### src/rtl/bus_source_arbiter.sv
// Round-robin arbiter for the shared internal bus: registered one-hot grant plus
// binary code, a dead turnaround cycle between owners, and optional preemption.
module bus_source_arbiter #(
    parameter int unsigned N        = 32,
    parameter int unsigned CODE_W   = 5,
    parameter int unsigned MAX_HOLD = 0
) (
    input  logic              clock,
    input  logic              reset,
    input  logic [N-1:0]      req,
    output logic [N-1:0]      grant,
    output logic [CODE_W-1:0] grant_code,
    output logic              grant_valid,
    output logic              preempt
);

    typedef enum logic [1:0] {
        S_IDLE,
        S_OWN,
        S_TURN
    } state_t;

    state_t              r_state;
    logic [N-1:0]        r_grant;
    logic [CODE_W-1:0]   r_grant_code;
    logic                r_grant_valid;
    logic                r_preempt;
    logic [CODE_W-1:0]   r_last_owner;
    logic [31:0]         r_hold_cnt;

    logic [CODE_W-1:0]   w_idx;
    logic [CODE_W-1:0]   w_winner;
    logic                w_found;
    logic                w_owner_req;
    logic                w_others_req;
    logic                w_hold_limit;

    // Scan upward from the slot after the last owner; the index wraps by truncation
    // because N is a power of two.
    always_comb begin
        w_found  = 1'b0;
        w_winner = '0;
        w_idx    = '0;
        for (int unsigned i = 0; i < N; i++) begin
            w_idx = r_last_owner + CODE_W'(i + 1);
            if (!w_found && req[w_idx]) begin
                w_found  = 1'b1;
                w_winner = w_idx;
            end
        end
    end

    always_comb begin
        w_owner_req  = req[r_grant_code];
        w_others_req = |(req & ~r_grant);
        w_hold_limit = (MAX_HOLD != 0) && (r_hold_cnt == 32'(MAX_HOLD - 1));
    end

    always_ff @(posedge clock or posedge reset) begin
        if (reset) begin
            r_state       <= S_IDLE;
            r_grant       <= '0;
            r_grant_code  <= '0;
            r_grant_valid <= 1'b0;
            r_preempt     <= 1'b0;
            r_last_owner  <= CODE_W'(N - 1);
            r_hold_cnt    <= '0;
        end else begin
            r_preempt <= 1'b0;
            case (r_state)
                S_IDLE, S_TURN: begin
                    if (w_found) begin
                        r_grant       <= N'(1) << w_winner;
                        r_grant_code  <= w_winner;
                        r_grant_valid <= 1'b1;
                        r_last_owner  <= w_winner;
                        r_hold_cnt    <= '0;
                        r_state       <= S_OWN;
                    end else begin
                        r_state <= S_IDLE;
                    end
                end
                S_OWN: begin
                    // A voluntary release takes precedence over preemption.
                    if (!w_owner_req) begin
                        r_grant       <= '0;
                        r_grant_code  <= '0;
                        r_grant_valid <= 1'b0;
                        r_state       <= S_TURN;
                    end else if (w_hold_limit && w_others_req) begin
                        r_grant       <= '0;
                        r_grant_code  <= '0;
                        r_grant_valid <= 1'b0;
                        r_preempt     <= 1'b1;
                        r_state       <= S_TURN;
                    end else if (r_hold_cnt != '1) begin
                        r_hold_cnt <= r_hold_cnt + 32'd1;
                    end
                end
                default: begin
                    r_state <= S_IDLE;
                end
            endcase
        end
    end

    assign grant       = r_grant;
    assign grant_code  = r_grant_code;
    assign grant_valid = r_grant_valid;
    assign preempt     = r_preempt;

endmodule

### config.mk
export PLATFORM = asap7
export DESIGN_NAME = bus_source_arbiter
export DESIGN_NICKNAME = d
export VERILOG_FILES = /design/src/rtl/bus_source_arbiter.sv
export SDC_FILE = /design/constraint.sdc
export NUM_CORES = 1
export LEC_CHECK = 0
export BUFFER_PORTS_ARGS = -buffer_cell BUFx2_ASAP7_75t_R
export CORE_MARGIN = 2
export CORE_UTILIZATION = 67
export CORNER = BC
export CTS_CLUSTER_SIZE = 12
export DETAILED_ROUTE_END_ITERATION = 8
export GPL_ROUTABILITY_DRIVEN = 0
export PLACE_DENSITY = 0.86
export SKIP_CTS_REPAIR_TIMING = 1
export SYNTH_ARGS = -nofsm -noshare
export SYNTH_HDL_FRONTEND = slang
export SYNTH_SLANG_ARGS = --single-unit
### constraint.sdc
# times in ps, capacitances in fF
create_clock -name clock -period 830 [get_ports clock]
set_input_delay 83 -clock clock [delete_from_list [all_inputs] [get_ports clock]]
set_output_delay 83 -clock clock [all_outputs]
set_load 5 [all_outputs]
### asap7_excerpts/config.mk
# From asap7/config.mk (excerpt)
# A value set with ?= is a default, which the design's own settings replace.
export DONT_USE_CELLS          = *x1p*_ASAP7* *xp*_ASAP7*
export DONT_USE_CELLS          += SDF* ICG*
export PLACE_DENSITY ?= 0.60
export MIN_ROUTING_LAYER       ?= M2
export MIN_CLK_ROUTING_LAYER   ?= M4
export MAX_ROUTING_LAYER       ?= M7
### asap7_excerpts/tech.lef
# From asap7/lef/asap7_tech_1x_201209.lef (excerpt)
LAYER M2
  TYPE ROUTING ;
  DIRECTION HORIZONTAL ;
  WIDTH 0.018 ;
  PITCH 0.045 0.036 ;
END M2
LAYER M3
  TYPE ROUTING ;
  DIRECTION VERTICAL ;
  PITCH 0.036 ;
  WIDTH 0.018 ;
END M3
LAYER M4
  TYPE ROUTING ;
  DIRECTION HORIZONTAL ;
  PITCH 0.048 ;
  WIDTH 0.024 ;
END M4
LAYER M5
  TYPE ROUTING ;
  DIRECTION VERTICAL ;
  PITCH 0.048 ;
  WIDTH 0.024 ;
END M5
LAYER M6
  TYPE ROUTING ;
  DIRECTION HORIZONTAL ;
  PITCH 0.064 ;
  WIDTH 0.032 ;
END M6
LAYER M7
  TYPE ROUTING ;
  DIRECTION VERTICAL ;
  PITCH 0.064 ;
  WIDTH 0.032 ;
  TYPE ROUTING ;
  DIRECTION VERTICAL ;
END M7
# From asap7/lef/asap7sc7p5t_28_R_1x_220121a.lef (excerpt)
SITE asap7sc7p5t
  CLASS CORE ;
  SIZE 0.054 BY 0.270 ;
END asap7sc7p5t
### asap7_excerpts/setRC.tcl
# From asap7/setRC.tcl (excerpt)
# kohm/um and fF/um, for estimates until the routed wires are extracted.
set_layer_rc -layer M2 -resistance 4.62311E-02 -capacitance 1.84542E-01
set_layer_rc -layer M3 -resistance 3.63251E-02 -capacitance 1.53955E-01
set_layer_rc -layer M4 -resistance 2.03083E-02 -capacitance 1.89434E-01
set_layer_rc -layer M5 -resistance 1.93005E-02 -capacitance 1.71593E-01
set_layer_rc -layer M6 -resistance 1.18619E-02 -capacitance 1.76146E-01
set_layer_rc -layer M7 -resistance 1.25311E-02 -capacitance 1.47030E-01
set_wire_rc -signal -resistance 3.23151E-02 -capacitance 1.73323E-01
set_wire_rc -clock -resistance 5.13971E-02 -capacitance 1.44549E-01
### asap7_excerpts/cells.lib
/* An excerpt, not the whole library; the values are those that the flow read. It holds, for a
   selection of cell families, the type with the most instances after synthesis of the first run. It
   also covers part of the worst setup path after synthesis of the first run. Delay tables are given
   for some arcs of that path. Of an arc's conditions, only those that set its delay on the path are
   kept. All files have the units and conditions of the first. Everything else is left out. */
/* asap7/lib/NLDM/asap7sc7p5t_AO_RVT_FF_nldm_211120.lib.gz */
library (asap7sc7p5t_AO_RVT_FF_nldm_211120) {
  delay_model : table_lookup;
  capacitive_load_unit (1,ff);
  leakage_power_unit : "1pW";
  time_unit : "1ps";
  voltage_unit : "1V";
  input_threshold_pct_fall : 50;
  input_threshold_pct_rise : 50;
  nom_temperature : 0;
  nom_voltage : 0.77;
  output_threshold_pct_fall : 50;
  output_threshold_pct_rise : 50;
  slew_lower_threshold_pct_fall : 10;
  slew_lower_threshold_pct_rise : 10;
  slew_upper_threshold_pct_fall : 90;
  slew_upper_threshold_pct_rise : 90;
  operating_conditions (PVT_0P77V_0C) {
    process : 1;
    temperature : 0;
    voltage : 0.77;
  }
  lu_table_template (delay_template_7x7_x1) {
    variable_1 : input_net_transition;
    variable_2 : total_output_net_capacitance;
  }
  cell (AO222x2_ASAP7_75t_R) {
    area : 0.17496;
    pin (Y) {
      direction : output;
      function : "(A1 * A2) + (B1 * B2) + (C1 * C2)";
      timing () {
        related_pin : "B1";
        timing_sense : positive_unate;
        timing_type : combinational;
        when : "(A1 * !A2 * B2 * !C1 * !C2)";
        cell_rise (delay_template_7x7_x1) {
          index_1 ("5, 10, 20, 40, 80, 160, 320");
          index_2 ("1.44, 2.88, 5.76, 11.52, 23.04, 46.08, 92.16");
          values ( \
            "19.0273, 21.7958, 26.4286, 34.6095, 50.0666, 80.5331, 141.292", \
            "20.4051, 23.1771, 27.7997, 35.9753, 51.4414, 81.9058, 142.67", \
            "23.4655, 26.2288, 30.8451, 39.0256, 54.4893, 84.9702, 145.736", \
            "28.305, 31.1031, 35.7991, 44.0732, 59.5092, 89.9699, 150.746", \
            "34.7586, 37.6443, 42.4019, 50.6978, 66.2907, 96.85, 157.644", \
            "42.8958, 46.0645, 51.0121, 59.3813, 74.9279, 105.545, 166.507", \
            "52.6435, 56.2264, 61.666, 70.3331, 85.9, 116.417, 177.29" \
          );
        }
      }
    }
    pin (A1) {
      direction : input;
      capacitance : 0.612009;
      rise_capacitance : 0.604263;
      fall_capacitance : 0.612009;
    }
    pin (A2) {
      direction : input;
      capacitance : 0.577875;
      rise_capacitance : 0.577875;
      fall_capacitance : 0.577731;
    }
    pin (B1) {
      direction : input;
      capacitance : 0.608173;
      rise_capacitance : 0.601094;
      fall_capacitance : 0.608173;
    }
    pin (B2) {
      direction : input;
      capacitance : 0.561761;
      rise_capacitance : 0.561761;
      fall_capacitance : 0.56087;
    }
    pin (C1) {
      direction : input;
      capacitance : 0.652363;
      rise_capacitance : 0.652363;
      fall_capacitance : 0.652259;
    }
    pin (C2) {
      direction : input;
      capacitance : 0.609353;
      rise_capacitance : 0.609353;
      fall_capacitance : 0.602179;
    }
  }
}
/* asap7/lib/NLDM/asap7sc7p5t_INVBUF_RVT_FF_nldm_220122.lib.gz */
library (asap7sc7p5t_INVBUF_RVT_FF_nldm_211120) {
  cell (INVx1_ASAP7_75t_R) {
    area : 0.04374;
    leakage_power () {
      value : 32.6162;
    }
    pin (Y) {
      direction : output;
      function : "!A";
    }
    pin (A) {
      direction : input;
      capacitance : 0.683716;
      rise_capacitance : 0.683678;
      fall_capacitance : 0.683716;
    }
  }
}
/* asap7/lib/NLDM/asap7sc7p5t_OA_RVT_FF_nldm_211120.lib.gz */
library (asap7sc7p5t_OA_RVT_FF_nldm_211120) {
  cell (OA211x2_ASAP7_75t_R) {
    area : 0.11664;
    leakage_power () {
      value : 109.87;
    }
    pin (Y) {
      direction : output;
      function : "(A1 * B * C) + (A2 * B * C)";
    }
    pin (A1) {
      direction : input;
      capacitance : 0.541166;
      rise_capacitance : 0.536639;
      fall_capacitance : 0.541166;
    }
    pin (A2) {
      direction : input;
      capacitance : 0.570419;
      rise_capacitance : 0.570067;
      fall_capacitance : 0.570419;
    }
    pin (B) {
      direction : input;
      capacitance : 0.437017;
      rise_capacitance : 0.437017;
      fall_capacitance : 0.430291;
    }
    pin (C) {
      direction : input;
      capacitance : 0.447261;
      rise_capacitance : 0.447261;
      fall_capacitance : 0.439142;
    }
  }
}
/* asap7/lib/NLDM/asap7sc7p5t_SIMPLE_RVT_FF_nldm_211120.lib.gz */
library (asap7sc7p5t_SIMPLE_RVT_FF_nldm_250407) {
  lu_table_template (delay_template_7x7) {
    variable_1 : input_net_transition;
    variable_2 : total_output_net_capacitance;
  }
  cell (NAND2x1_ASAP7_75t_R) {
    area : 0.08748;
    cell_leakage_power : 73.0228;
    leakage_power () {
      value : 73.0228;
    }
    pin (Y) {
      direction : output;
      function : "(!A) + (!B)";
    }
    pin (A) {
      direction : input;
      capacitance : 1.07898;
      rise_capacitance : 1.07898;
      fall_capacitance : 1.04531;
    }
    pin (B) {
      direction : input;
      capacitance : 1.08055;
      rise_capacitance : 1.07894;
      fall_capacitance : 1.08055;
    }
  }
  cell (OR3x1_ASAP7_75t_R) {
    area : 0.08748;
    cell_leakage_power : 72.8067;
    leakage_power () {
      value : 72.8067;
    }
    pin (Y) {
      direction : output;
      function : "(A) + (B) + (C)";
    }
    pin (A) {
      direction : input;
      capacitance : 0.653695;
      rise_capacitance : 0.653695;
      fall_capacitance : 0.652467;
    }
    pin (B) {
      direction : input;
      capacitance : 0.613187;
      rise_capacitance : 0.60146;
      fall_capacitance : 0.613187;
    }
    pin (C) {
      direction : input;
      capacitance : 0.646268;
      rise_capacitance : 0.633163;
      fall_capacitance : 0.646268;
    }
  }
  cell (OR4x1_ASAP7_75t_R) {
    area : 0.10206;
    pin (Y) {
      direction : output;
      function : "(A) + (B) + (C) + (D)";
      timing () {
        related_pin : "B";
        timing_sense : positive_unate;
        timing_type : combinational;
        cell_fall (delay_template_7x7) {
          index_1 ("5, 10, 20, 40, 80, 160, 320");
          index_2 ("0.72, 1.44, 2.88, 5.76, 11.52, 23.04, 46.08");
          values ( \
            "23.7375, 26.6206, 31.3224, 39.2383, 53.3601, 80.29, 133.599", \
            "24.6858, 27.5613, 32.2623, 40.1823, 54.3012, 81.2437, 134.549", \
            "26.8262, 29.6945, 34.3977, 42.3257, 56.4516, 83.3903, 136.705", \
            "30.6761, 33.656, 38.4304, 46.4657, 60.6175, 87.5741, 140.866", \
            "36.7553, 39.7957, 44.6894, 52.8877, 67.3359, 94.4555, 147.783", \
            "47.0093, 50.2154, 55.2873, 63.6032, 78.1147, 105.36, 159.013", \
            "63.9752, 67.4709, 72.9623, 81.5975, 96.3486, 123.581, 177.147" \
          );
        }
      }
    }
    pin (A) {
      direction : input;
      capacitance : 0.65693;
      rise_capacitance : 0.65693;
      fall_capacitance : 0.65538;
    }
    pin (B) {
      direction : input;
      capacitance : 0.613645;
      rise_capacitance : 0.602144;
      fall_capacitance : 0.613645;
    }
    pin (C) {
      direction : input;
      capacitance : 0.612334;
      rise_capacitance : 0.599666;
      fall_capacitance : 0.612334;
    }
    pin (D) {
      direction : input;
      capacitance : 0.630443;
      rise_capacitance : 0.61667;
      fall_capacitance : 0.630443;
    }
  }
}
/* asap7/lib/NLDM/asap7sc7p5t_SEQ_RVT_FF_nldm_220123.lib */
library (asap7sc7p5t_SEQ_RVT_FF_nldm_220123) {
  lu_table_template (delay_template_7x7) {
    variable_1 : input_net_transition;
    variable_2 : total_output_net_capacitance;
  }
  cell (DFFASRHQNx1_ASAP7_75t_R) {
    area : 0.37908;
    pin (QN) {
      direction : output;
      function : "IQN";
      timing () {
        related_pin : "CLK";
        timing_sense : non_unate;
        timing_type : rising_edge;
        cell_fall (delay_template_7x7) {
          index_1 ("5, 10, 20, 40, 80, 160, 320");
          index_2 ("0.72, 1.44, 2.88, 5.76, 11.52, 23.04, 46.08");
          values ( \
            "36.5224, 40.4407, 46.7566, 56.3899, 71.9257, 99.6584, 153.253", \
            "38.0546, 41.9779, 48.2945, 57.9249, 73.4601, 101.169, 154.744", \
            "40.8568, 44.7739, 51.0991, 60.73, 76.2625, 103.966, 157.508", \
            "45.0069, 48.9207, 55.2367, 64.8754, 80.4174, 108.155, 161.747", \
            "50.5199, 54.4289, 60.7485, 70.3828, 85.9414, 113.695, 167.257", \
            "57.7569, 61.6462, 67.9493, 77.5765, 93.1119, 120.851, 174.49", \
            "66.8251, 70.6945, 76.9778, 86.5942, 102.135, 129.85, 183.41" \
          );
        }
      }
    }
    pin (CLK) {
      direction : input;
      capacitance : 0.503152;
      rise_capacitance : 0.503152;
      fall_capacitance : 0.502958;
    }
    pin (D) {
      direction : input;
      capacitance : 0.623429;
      rise_capacitance : 0.623429;
      fall_capacitance : 0.620511;
    }
    pin (RESETN) {
      direction : input;
      capacitance : 0.802909;
      rise_capacitance : 0.802909;
      fall_capacitance : 0.800303;
    }
    pin (SETN) {
      direction : input;
      capacitance : 1.16446;
      rise_capacitance : 1.16211;
      fall_capacitance : 1.16446;
    }
    ff (IQN,IQNN) {
      clear : "!SETN";
      clocked_on : "CLK";
      next_state : "!D";
      preset : "!RESETN";
    }
  }
}
After elaboration in Yosys (flattened, before gate mapping) --
Cells that the tools add are included. Widths: inputs -> output; s select.
Cells by class: equality and inequality tests 4, multiplexer cells 142, order comparisons 33, reductions and logical operators 67, add/sub/neg operators 31, shift operators 1
Operators by type and width (number):
- $lt 5x6->1 const B | 33
- $mux 5 | 34
- $bmux 1 s5 | 33
- $add 5x5->5 const B | 16
- $mux 1 | 68
- $mux 32 | 2
- $pmux 32 s2 | 1
- $add 5x4->5 const B | 8
- $shl 1x5->32 const A | 1
- $logic_and 1x1->1 | 31
- $logic_not 1->1 | 31
- $add 5x3->5 const B | 4
- $add 5x2->5 const B | 2
- $pmux 5 s2 | 1
- $add 5x1->5 const B | 1
- $ne 2x2->1 const B | 2
- $pmux 2 s2 | 1
- $reduce_and 3->1 | 1
- $eq 2x1->1 const B | 1
- $eq 2x2->1 const B | 1
- $logic_not 2->1 | 1
- $mux 2 | 1
- $pmux 1 s2 | 1
- $reduce_and 2->1 | 1
- 2 further kinds | 2
Word-level totals: bits in registers 45, bits of input ports 34, word-level logic and storage cells 283, output and inout bits 39

Longest topological paths before layout --
Gate-level depths: netlist of the first run.
depth after elaboration 100, depth in mapped cells 18, gate-level depth less buffers 13

Least setup slack after synthesis of the first run --
Ideal clock, no wire load.
path kind reg-to-reg, start register r_last_owner[1], end register r_grant[13], in the netlist grant[13], path slack 380.7 ps, period minus slack after synthesis 449.3 ps, buffers on the path 3, data required time 815.1 ps, cell stages (with the launch flop) 17, arrival 434.4 ps, library setup time 14.9 ps, cell sequence DFFASRHQNx1 > BUFx6f > BUFx12f > OR4x1 > XNOR2x2 > INVx1 > OA211x2 > AOI211x1 > AND5x2 > AND4x1 > AND3x1 > BUFx3 > AND5x1 > AO222x2 > AO221x1 > OA211x2 > AO32x1
On the way: word-level cells in the longest chain between the ends 100, elaborated cells on any way between the ends 226, those cells by class add/sub (31); eq/ne (1); shift (1); mux (130); reduce/logical (63)
Ends and longest elaborated chain:
- from (decl) | RTL line 28 | logic [CODE_W-1:0] r_last_owner;
- from (signal assigned) | RTL line 66 | r_last_owner <= CODE_W'(N - 1);
- from (signal assigned) | RTL line 76 | r_last_owner <= w_winner;
- $add 5x1->5 | RTL line 45 | w_idx = r_last_owner + CODE_W'(i + 1);
- $bmux 1 s5 | RTL line 46 | if (!w_found && req[w_idx]) begin
- $mux 1 (implied by the code) | RTL line 46
- $mux 1 | RTL line 46
- $logic_not 1->1 | RTL line 46
- $logic_and 1x1->1 | RTL line 46
- $mux 1 | RTL line 46
- $logic_not 1->1 | RTL line 46
- [... 84 more ...]
- $logic_and 1x1->1 | RTL line 46
- $mux 1 | RTL line 46
- $logic_not 1->1 | RTL line 46
- $logic_and 1x1->1 | RTL line 46
- $mux 5 | RTL line 46
- $shl 1x5->32 | RTL line 73 | r_grant <= N'(1) << w_winner;
- $mux 32 | RTL line 72 | if (w_found) begin
- $pmux 32 s2 | RTL line 70 | case (r_state)
- to (signal assigned) | RTL line 73
- to (decl) | RTL line 24 | logic [N-1:0] r_grant;
Several ways; a longest one is shown, not always the timed one. The select of a mux whose other input is x is not followed. A chain may end at the register's enable or synchronous reset.

Final worst setup path of the first run --
start register r_last_owner[1], end register r_grant[7], in the netlist grant[7]
The elaborated chain is that of the path after synthesis.

Cells and area after synthesis of the first run, for the excerpt's cell types --
Cells by type:
- OA211x2 | number 96, area 11.197 um^2
- INVx1 | number 92, area 4.024 um^2
- NAND2x1 | number 85, area 7.436 um^2
- OR3x1 | number 74, area 6.474 um^2
- DFFASRHQNx1 | number 45, area 17.059 um^2
- OR4x1 | number 24, area 2.449 um^2
- AO222x2 | number 1, area 0.175 um^2
- other types (43) | number 630, area 72.856 um^2
- total | number 1047, area 121.670 um^2

Slew, load and delay along the worst setup path after synthesis of the first run --
Ideal clock, no wire load.
Start of the path: path kind reg-to-reg, launch clock arrival 0.0 ps
Arcs:
- DFFASRHQNx1 | pins CLK->QN, transitions rise->fall, input transition 0.0 ps, load 1.98 fF, arc delay 41.3 ps
- BUFx6f | pins A->Y, transitions fall->fall, input transition 22.0 ps, load 10.31 fF, arc delay 20.7 ps
- BUFx12f | pins A->Y, transitions fall->fall, input transition 12.5 ps, load 10.15 fF, arc delay 15.9 ps
- OR4x1 | pins B->Y, transitions fall->fall, input transition 8.8 ps, load 0.92 fF, arc delay 25.2 ps
- XNOR2x2 | pins B->Y, transitions fall->rise, input transition 11.0 ps, load 7.47 fF, arc delay 30.6 ps
- INVx1 | pins A->Y, transitions rise->fall, input transition 26.3 ps, load 3.19 fF, arc delay 16.5 ps
- OA211x2 | pins C->Y, transitions fall->fall, input transition 21.1 ps, load 3.06 fF, arc delay 35.6 ps
- AOI211x1 | pins C->Y, transitions fall->rise, input transition 15.4 ps, load 2.23 fF, arc delay 17.4 ps
- AND5x2 | pins B->Y, transitions rise->rise, input transition 27.4 ps, load 6.05 fF, arc delay 37.2 ps
- AND4x1 | pins C->Y, transitions rise->rise, input transition 25.7 ps, load 1.28 fF, arc delay 26.3 ps
- AND3x1 | pins C->Y, transitions rise->rise, input transition 14.0 ps, load 0.69 fF, arc delay 18.2 ps
- BUFx3 | pins A->Y, transitions rise->rise, input transition 9.6 ps, load 6.74 fF, arc delay 18.5 ps
- AND5x1 | pins B->Y, transitions rise->rise, input transition 16.6 ps, load 4.52 fF, arc delay 39.4 ps
- AO222x2 | pins B1->Y, transitions rise->rise, input transition 34.3 ps, load 1.48 fF, arc delay 27.0 ps
- AO221x1 | pins C->Y, transitions rise->rise, input transition 10.4 ps, load 2.91 fF, arc delay 21.6 ps
- OA211x2 | pins A2->Y, transitions rise->rise, input transition 22.1 ps, load 2.01 fF, arc delay 24.5 ps
- AO32x1 | pins B1->Y, transitions rise->rise, input transition 12.2 ps, load 0.62 fF, arc delay 18.5 ps
At the end point: arrival 434.4 ps, data required time 815.1 ps, path slack 380.7 ps

==> results of run 1 <==
-- flip-flops by register name, indices dropped and copies added (netlist names) --
name and flops:
grant 32, grant_code 5, r_last_owner 5, r_state 2
grant_valid 1
-- final cells by class --
type	instances	area, um2
clock buffers	7	0.919
well taps	98	2.86
flip-flops and latches	45	17.1
fillers	945	50.0
repair buffers	78	5.90
inverters	96	4.29
multi-input cells	830	94.1
tie cells	46	2.01
clock inverters	1	0.102
-- critical path, stage by stage, from the launching register on --
cell	delay (ps)
DFFASRHQNx1_ASAP7_75t_R	92
BUFx6f_ASAP7_75t_R	40
NAND2x1_ASAP7_75t_R	35
OA21x2_ASAP7_75t_R	22
AO21x1_ASAP7_75t_R	33
OAI21x1_ASAP7_75t_R	20
AO32x1_ASAP7_75t_R	28
OR5x2_ASAP7_75t_R	54
NOR3x1_ASAP7_75t_R	50
AND3x1_ASAP7_75t_R	51
AND3x1_ASAP7_75t_R	28
AO21x1_ASAP7_75t_R	65
NOR2x1_ASAP7_75t_R	41
OA211x2_ASAP7_75t_R	45
AO32x1_ASAP7_75t_R	24
-- through the flow --
stage / util [%] / setup slack, ps
2_1_floorplan: - / 381
3_3_place_gp: 71.2 / 193
3_5_place_dp: 71.2 / 180
4_1_cts: 71.8 / 176
5_1_grt: 71.8 / 148
6_report: 71.8 / 135
-- cell families (layout without fill, tap and decap cells) --
family                    after synthesis  after routing  share of synthesized area, %
and+or+nand+nor                       419            419                          33.1
DFF                                    45             45                          14.0
xor gates and xnor gates               35             35                          4.61
AOI/OAI and AO/OA                     376            376                          39.6
buffers and inverters                 170            182                          8.59
other                                   2             46                        0.0719
-- metal layers --
metal / vias to the layer above / track usage (%) / share of wire (%)
M6: 2 / 0.0203 / 0
M2: 6098 / 28.8 / 29
M7: - / 0.169 / 0.11
M1: 4090 / - / -
M5: 4 / 4.02 / 5.1
M3: 1279 / 27.8 / 49
M4: 179 / 3.30 / 16
-- worst min path at each step --
stage                                 startpoint                     end
after floorplan           r_state[1]$_DFFE_PP0P_  r_state[1]$_DFFE_PP0P_
after global placement    r_state[1]$_DFFE_PP0P_  r_state[1]$_DFFE_PP0P_
after detailed placement    grant[4]$_DFFE_PP0P_    grant[4]$_DFFE_PP0P_
after CTS                   grant[4]$_DFFE_PP0P_    grant[4]$_DFFE_PP0P_
after global routing        grant[6]$_DFFE_PP0P_    grant[6]$_DFFE_PP0P_
final                       grant[3]$_DFFE_PP0P_    grant[3]$_DFFE_PP0P_
-- cells in the mapped netlist, drive strengths merged (7+ instances only) --
library cell | number | area, um2
INV | 96 | 4.29
OA211 | 96 | 11.2
NAND2 | 85 | 7.44
OR3 | 75 | 6.58
BUF | 74 | 6.17
AND2 | 54 | 4.78
AND3 | 52 | 4.55
AO32 | 47 | 5.48
DFFASRHQN | 45 | 17.1
OA21 | 41 | 4.18
AO21 | 35 | 3.06
NOR2 | 34 | 2.97
OAI21 | 32 | 3.73
XNOR2 | 32 | 5.13
AND4 | 27 | 2.76
OR4 | 24 | 2.45
OR2 | 21 | 1.92
OA33 | 19 | 2.77
AOI21 | 16 | 1.87
NOR3 | 16 | 2.57
AO211 | 15 | 3.50
AOI211 | 15 | 2.62
AO221 | 12 | 1.75
AOI22 | 11 | 1.60
OR5 | 11 | 1.30
AND5 | 10 | 1.34
NAND3 | 10 | 1.60
OAI22 | 9 | 1.31
OA31 | 7 | 1.53
==> flow_metrics.tcl, run 1 <==
set metrics [dict create \
    min_period_ps 695 \
    number_of_drc_violations_after_detailed_routing 0 \
    netlist_area_um2 122 \
    m3RoutedLength_mm 1.74 \
    maxSlewHeadroom_pct 43.2 \
    die-width_um 17.5 \
    cp-endpoint "grant[7]$_DFFE_PP0P_" \
    finish.cell_count_without_fillers 1201 \
    tritoncts "done" \
    m4_wirelength_um 581 \
    outcome "complete, no violations" \
    insertedDiodeCount 0 \
    timing.hold.worst_path_depth 2 \
    rsz0062_at_grt "no" \
    crit-reg2reg-capture "grant[7]$_DFFE_PP0P_" \
    wirelength_mm 3.56 \
    hold-worst-slack_ps 45.9 \
    postSynthRegisterBits 45 \
    start_util_pct 68.7 \
    syn_area_per_cell_um2 0.116 \
    site_rows 49 \
    cts-htree-levels 2 \
    pin_count_of_the_biggest_net_entering_global_routing 102 \
    cp_data_required_time_ps 869 \
    tritoncts.num_buffers 5 \
    worst-slew-pin-transition_ps 182 \
    first_global_vias 9615 \
    yosys_most_used_dff "DFFASRHQNx1_ASAP7_75t_R" \
    place_inst 1193 \
    drv_slew 0 \
    clk_pin_slew_worst_paths_ps 19 \
    drv_cap 0 \
    dpl.hpwl_mm 2.85 \
    clock_latency_at_the_later_pin_of_the_worst_skew_pair_ps 43 \
    drt_pre_antenna_iters 4 \
    timing.setup.tns_ps 0 \
    end_kind "flop" \
    crit_path_max_fanout 101 \
    crit_path_start "r_last_owner[1]$_DFFE_PP1P_" \
    fmax_mhz 1440 \
    final.setup_skew_ps 2.69 \
    fp.dieArea_um2 305 \
    wl_per_cell_um 2.96 \
    worst_r2r_path_depth 14 \
    drive_above_1_share_pct 35.4 \
    die_h_um 17.5 \
    syn_inst 1047 \
    mostFrequentLayoutCell "OA211x2_ASAP7_75t_R" \
    grt-ovfl-total 0 \
    via_per_inst 9.70 \
    final_net_count 1136 \
    io_buffers 71 \
    dr_total_vias 11652 \
    yosysSeqAreaShare_pct 14.0 \
    setup_viols_final 0 \
    min-delay-path-class "reg -> reg" \
    setup.worst_path.start_class "flop" \
    most_frequent_cells_in_the_layout "96 x OA211x2_ASAP7_75t_R, 92 x INVx1_ASAP7_75t_R, 85 x NAND2x1_ASAP7_75t_R" \
    core_region_area_um2 177 \
    yosysWarningCount 1 \
    wirelength_m2_mm 1.05 \
    route.antenna.remaining_nets 0 \
    finalHoldViolCount 0 \
    crit-reg2reg-launch "r_last_owner[1]$_DFFE_PP1P_" \
    dr.first_iter.drc_count 523 \
    grt_pass1_wl_mm 5.21 \
    ys_async_sr_fraction_pct 100 \
    worst-setup-path-type "reg -> reg" \
    cts_num_sinks 45 \
    period_share_pct 83.7 \
    placement.cell_area_um2 126 \
    ctsLongestPathBuffers 2 \
    worst_ep_arrival_time_ps 734 \
    post-route-cell-area_um2 127 \
    io_pins 73 \
    syn_to_final_growth_pct 4.55 \
    clock_tree_root_buffer_cell "BUFx4_ASAP7_75t_R" \
    post_synth_num_cell_types 50 \
    regToRegSetupSlack_ps 135 \
    grt_usage_pct 13.3 \
]
Power of run 1 is not shown: default switching activity piles up to over one toggle a cycle in this logic, so the estimate is an artifact.
==> run 2, diff against run 1 <==
- ABC_AREA: default -> 1
- CORE_UTILIZATION: 67 -> 56
- PLACE_DENSITY: 0.86 -> 0.77
- clock period: 830 -> 596 ps (I/O delays scaled with it)
==> run 2 against run 1 <==
Against the previous run:
- global-route usage fell by 3.1 points
- maximum frequency grew 19%
- critical path depth increased by 17
- utilization fell by 3.1 points
- synthesized area is 1.7% higher
- setup slack worse by 120 ps
- first-iteration DRC count is 51% lower
- critical endpoint is now grant[15]$_DFFE_PP0P_
==> flow_metrics.tcl, run 2 <==
set metrics [dict create \
    site_rows 54 \
    tritoncts.num_buffers 5 \
    worst-setup-path-type "reg -> reg" \
    worst_path_most_repeated_cell "NAND3x1_ASAP7_75t_R" \
    setup_viols_final 0 \
    postSynthRegisterBits 45 \
    post-synth-top-area-fraction_pct 14.6 \
    yosysSeqAreaShare_pct 13.8 \
    cts_num_sinks 45 \
    worst_r2r_path_depth 31 \
    min_period_ps 584 \
    yosys_most_used_dff "DFFASRHQNx1_ASAP7_75t_R" \
    hold-worst-slack_ps 39.1 \
    post-synth-top-area-cell "NAND2x1_ASAP7_75t_R" \
    setup.worst_path.start_class "flop" \
    number_of_drc_violations_after_detailed_routing 0 \
    regToRegSetupSlack_ps 12 \
    fp.dieArea_um2 356 \
    syn_inst 1143 \
    post_synth_num_cell_types 41 \
    rsz0062_at_grt "yes" \
    grt-ovfl-total 0 \
    first_global_vias 9175 \
    final_net_count 1415 \
    yosysWarningCount 1 \
    largest_reg_flops 32 \
    clock_tree_root_buffer_cell "BUFx4_ASAP7_75t_R" \
    grt_pass1_wl_mm 4.76 \
    io_buffers 71 \
    synthMostInstantiatedCell "NAND2x1_ASAP7_75t_R" \
    cp_data_required_time_ps 635 \
    slowest_stage "DFFASRHQNx1_ASAP7_75t_R" \
    dr_total_vias 10644 \
    mostFrequentLayoutCell "NAND2x1_ASAP7_75t_R" \
    most_numerous_cell_types_in_the_synthesized_netlist "207 x NAND2x1_ASAP7_75t_R, 167 x INVx1_ASAP7_75t_R, 145 x NOR2x1_ASAP7_75t_R" \
    tritoncts "done" \
    io_pins 73 \
    core_region_area_um2 216 \
    die_h_um 18.9 \
    syn_to_final_growth_pct 19.9 \
    maxSlewHeadroom_pct 64.1 \
    dpl.hpwl_mm 2.66 \
    final.setup_skew_ps 4.21 \
    start_util_pct 57.4 \
    fmax_mhz 1710 \
    synth_top_cells_by_area "NAND2x1_ASAP7_75t_R 15%, DFFASRHQNx1_ASAP7_75t_R 14%, OAI21x1_ASAP7_75t_R 10%" \
    drive_above_1_share_pct 30.1 \
    timing.hold.worst_path_depth 1 \
    grt_usage_pct 10.1 \
    route.antenna.remaining_nets 0 \
    period_share_pct 98.0 \
    drt_pre_antenna_iters 6 \
    drv_slew 0 \
    min-delay-path-class "reg -> reg" \
    crit_path_max_fanout 12 \
    holdCritStartpoint "grant_code[4]$_DFFE_PP0P_" \
    ys_async_sr_fraction_pct 100 \
    clk_pin_slew_worst_paths_ps 22 \
    cts-htree-levels 2 \
    crit-reg2reg-capture "grant[15]$_DFFE_PP0P_" \
    worst_ep_arrival_time_ps 623 \
    drv_cap 0 \
    clock_latency_at_the_later_pin_of_the_worst_skew_pair_ps 44 \
    outcome "complete, no violations" \
    finalHoldViolCount 0 \
    worst_hold_path.endpoint "grant_code[4]$_DFFE_PP0P_" \
    netlist_area_um2 124 \
    end_kind "flop" \
    dr.first_iter.drc_count 257 \
    worst_path_largest_cell_delay_ps 46 \
    ctsLongestPathBuffers 2 \
    pin_count_of_the_biggest_net_entering_global_routing 46 \
    wl_per_cell_um 2.17 \
    wirelength_mm 3.23 \
    via_per_inst 7.14 \
    syn_area_per_cell_um2 0.108 \
    crit-reg2reg-launch "r_last_owner[1]$_DFFE_PP1P_" \
    insertedDiodeCount 0 \
    die-width_um 18.9 \
    most_frequent_cells_in_the_layout "181 x NAND2x1_ASAP7_75t_R, 158 x INVx1_ASAP7_75t_R, 137 x NOR2x1_ASAP7_75t_R" \
    worst-slew-pin-transition_ps 115 \
]
[run 2: cell count changes in the layout (fill, tap and decap cells not counted), moves of 48 or more]
cell | before | now
AOI21x1_ASAP7_75t_R | 16 | 64
INVx1_ASAP7_75t_R | 92 | 158
OAI21x1_ASAP7_75t_R | 32 | 110
AO21x1_ASAP7_75t_R | 35 | 89
NOR2x1_ASAP7_75t_R | 34 | 137
OA211x2_ASAP7_75t_R | 96 | 1
OR3x1_ASAP7_75t_R | 74 | 5
NAND2x1_ASAP7_75t_R | 85 | 181
BUFx3_ASAP7_75t_R | 5 | 134
[run 2: worst max path at each step]
stage / endpoint / slack, ps / start
6_report: grant[15]$_DFFE_PP0P_ / 12 / r_last_owner[1]$_DFFE_PP1P_
5_1_grt: grant[31]$_DFFE_PP0P_ / -5 / r_last_owner[1]$_DFFE_PP1P_
4_1_cts: grant[26]$_DFFE_PP0P_ / 6 / r_last_owner[0]$_DFFE_PP1P_
3_5_place_dp: grant[6]$_DFFE_PP0P_ / 8 / r_last_owner[0]$_DFFE_PP1P_
3_3_place_gp: grant[27]$_DFFE_PP0P_ / 17 / r_last_owner[0]$_DFFE_PP1P_
2_1_floorplan: grant[10]$_DFFE_PP0P_ / -17 / r_last_owner[1]$_DFFE_PP1P_
[run 2: cell type report]
cell class	instances	area, um2
multi-input combinational	878	96.6
fill	1141	67.4
timing repair buffer	231	20.7
sequential	45	17.1
inverter	174	7.96
tap	108	3.15
tie	46	2.01
clock buffer	6	0.583
clock inverter	2	0.175
[run 2: routing by layer]
layer	global-route usage [%]	wire, um	vias to the layer above
M6	0	0	0
M1	-	-	4103
M2	23.3	1080	5733
M4	1.76	401	73
M7	0	0	-
M5	1.21	65	0
M3	22.2	1680	735
[run 2: per-stage QoR]
stage	setup WS [ps]	util (%)	std cells	cell area (um2)	TNS (ps)
floorplan	-17.0	-	1187	126	-504
CTS	6.01	65.2	1435	141	0
global placement	17.1	64.8	1427	140	0
detailed placement	8.11	64.8	1427	140	0
global route	-5.44	68.7	1490	148	-91.2
finish	12.1	68.7	1490	148	0
[run 2: cells by family (layout without fill, tap and decap cells)]
| logic type | count (synthesis) | count (layout) | share of synthesized area, % |
|---|---|---|---|
| other cells | 2 | 46 | 0.0707 |
| compound gates | 305 | 305 | 26.4 |
| buf+inv | 219 | 413 | 10.0 |
| simple gates | 553 | 554 | 47.3 |
| flops | 45 | 45 | 13.8 |
| xor+xnor | 19 | 19 | 2.46 |
[run 2: worst max-delay path: cells and delay by family (launching register included)]
family                    cells  cell delay, ps
DFF                           1              46
buffers and inverters         5              98
and+or+nand+nor              20             311
xor gates and xnor gates      1              41
AOI/OAI and AO/OA             5              70
Power of run 2 is left out for the same reason.
==> run 3, diff against run 2 <==
- ABC_AREA: 1 -> default
==> run 3 against run 2 <==
Against the previous run:
- maximum frequency increased by 2.6%
- worst hold slack got worse by 0.17 ps
- critical path type unchanged
- clock skew increased by 0.41 ps
==> flow_metrics.tcl, run 3 (synthesized netlist as in run 1, its figures left out) <==
set metrics [dict create \
    crit-reg2reg-launch "r_last_owner[1]$_DFFE_PP1P_" \
    drv_slew 0 \
    cts-htree-levels 2 \
    fillCellCount 1237 \
    dpl.hpwl_mm 2.98 \
    clk_pin_slew_worst_paths_ps 24 \
    insertedDiodeCount 0 \
    crit_path_max_fanout 37 \
    die_h_um 18.7 \
    route.antenna.remaining_nets 0 \
    pin_count_of_the_biggest_net_entering_global_routing 46 \
    min_period_ps 569 \
    final_net_count 1148 \
    multi_input_comb_area_um2 94.1 \
    maxSlewHeadroom_pct 44.8 \
    clock_tree_root_buffer_cell "BUFx4_ASAP7_75t_R" \
    most_frequent_cells_in_the_layout "96 x OA211x2_ASAP7_75t_R, 92 x INVx1_ASAP7_75t_R, 85 x NAND2x1_ASAP7_75t_R" \
    die-width_um 18.7 \
    end_kind "flop" \
    worst-slew-pin-transition_ps 177 \
    final.setup_skew_ps 4.62 \
    via_per_inst 9.52 \
    drv_cap 0 \
    io_buffers 71 \
    worst-setup-path-type "reg -> reg" \
    grt_usage_pct 12.1 \
    mostFrequentLayoutCell "OA211x2_ASAP7_75t_R" \
    crit-reg2reg-capture "grant[6]$_DFFE_PP0P_" \
    tritoncts "done" \
    fmax_mhz 1760 \
    grt-ovfl-total 0 \
    timing.setup.tns_ps 0 \
    drt_pre_antenna_iters 5 \
    number_of_drc_violations_after_detailed_routing 0 \
    cts_num_sinks 45 \
    dr_total_vias 11647 \
    tritoncts.num_buffers 5 \
    period_share_pct 95.5 \
    largest_reg_flops 32 \
    start_util_pct 56.8 \
    cp_data_required_time_ps 636 \
    crit_path_start "r_last_owner[1]$_DFFE_PP1P_" \
    wl_per_cell_um 3.01 \
    cp-endpoint "grant[6]$_DFFE_PP0P_" \
    dr.first_iter.drc_count 382 \
    setup.worst_path.start_class "flop" \
    site_rows 54 \
    first_global_vias 9758 \
    outcome "complete, no violations" \
    regToRegSetupSlack_ps 27 \
    rsz0062_at_grt "no" \
    grt_pass1_wl_mm 5.41 \
    drive_above_1_share_pct 36.1 \
    core_region_area_um2 214 \
    io_pins 73 \
    min-delay-path-class "in -> async" \
    finalHoldViolCount 0 \
    wirelength_mm 3.69 \
    setup_viols_final 0 \
    clock_latency_at_the_later_pin_of_the_worst_skew_pair_ps 45 \
    worst_r2r_path_depth 15 \
    fp.dieArea_um2 351 \
    syn_to_final_growth_pct 5.67 \
    final-seq-area_um2 17.1 \
    ctsLongestPathBuffers 2 \
    worst_ep_arrival_time_ps 609 \
]
## run 3: per-layer routing
layer | track usage [%] | up-vias | share of wire, % | routed length, um
M1 | - | 4114 | - | -
M2 | 26.5 | 6078 | 30 | 1120
M3 | 25.9 | 1294 | 49 | 1820
M4 | 2.97 | 161 | 16 | 582
M5 | 2.62 | 0 | 4.4 | 163
M6 | 0 | 0 | 0 | 0
M7 | 0 | - | 0 | 0
## run 3: worst min path at each step
stage	from	to	slack, ps	cells after the start
floorplan	r_state[1]$_DFFE_PP0P_	r_state[1]$_DFFE_PP0P_	44	1
global placement	r_state[1]$_DFFE_PP0P_	r_state[1]$_DFFE_PP0P_	46	1
detailed placement	grant[3]$_DFFE_PP0P_	grant[3]$_DFFE_PP0P_	46	2
CTS	reset	grant_code[1]$_DFFE_PP0P_	45	3
global route	reset	grant_code[1]$_DFFE_PP0P_	42	3
finish	reset	grant_code[1]$_DFFE_PP0P_	39	3
## run 3: layout make-up
| cell class | count | share of cell area, % |
|---|---|---|
| timing repair buffer | 90 | 5.59 |
| multi-input combinational | 830 | 73.2 |
| tap | 108 | 2.45 |
| clock inverter | 3 | 0.227 |
| tie | 46 | 1.56 |
| sequential | 45 | 13.3 |
| inverter | 96 | 3.33 |
| clock buffer | 5 | 0.397 |
## run 3: critical path: stages (launching register included)
cell,delay (ps)
DFFASRHQNx1_ASAP7_75t_R,71
BUFx6f_ASAP7_75t_R,31
BUFx6f_ASAP7_75t_R,26
NAND2x1_ASAP7_75t_R,18
OA21x2_ASAP7_75t_R,19
AO21x1_ASAP7_75t_R,32
OAI21x1_ASAP7_75t_R,20
AO32x1_ASAP7_75t_R,29
OR5x2_ASAP7_75t_R,55
NOR3x1_ASAP7_75t_R,35
AND3x1_ASAP7_75t_R,47
AND3x1_ASAP7_75t_R,28
AO21x1_ASAP7_75t_R,37
NOR2x1_ASAP7_75t_R,30
OA211x2_ASAP7_75t_R,41
AO32x1_ASAP7_75t_R,24
## run 3: through the flow
stage / cells / setup WS (ps) / util, % / hold WS (ps) / cell area (um2)
5_1_grt: 1223 / 19.8 / 60.0 / 41.9 / 129
3_3_place_gp: 1215 / 58.0 / 59.7 / 45.7 / 128
6_report: 1223 / 26.7 / 60.0 / 39.0 / 129
2_1_floorplan: 1091 / 147 / - / 44.1 / 124
4_1_cts: 1223 / 44.8 / 60.0 / 45.5 / 129
3_5_place_dp: 1215 / 50.3 / 59.7 / 46.5 / 128
Power of run 3 is left out for the same reason.
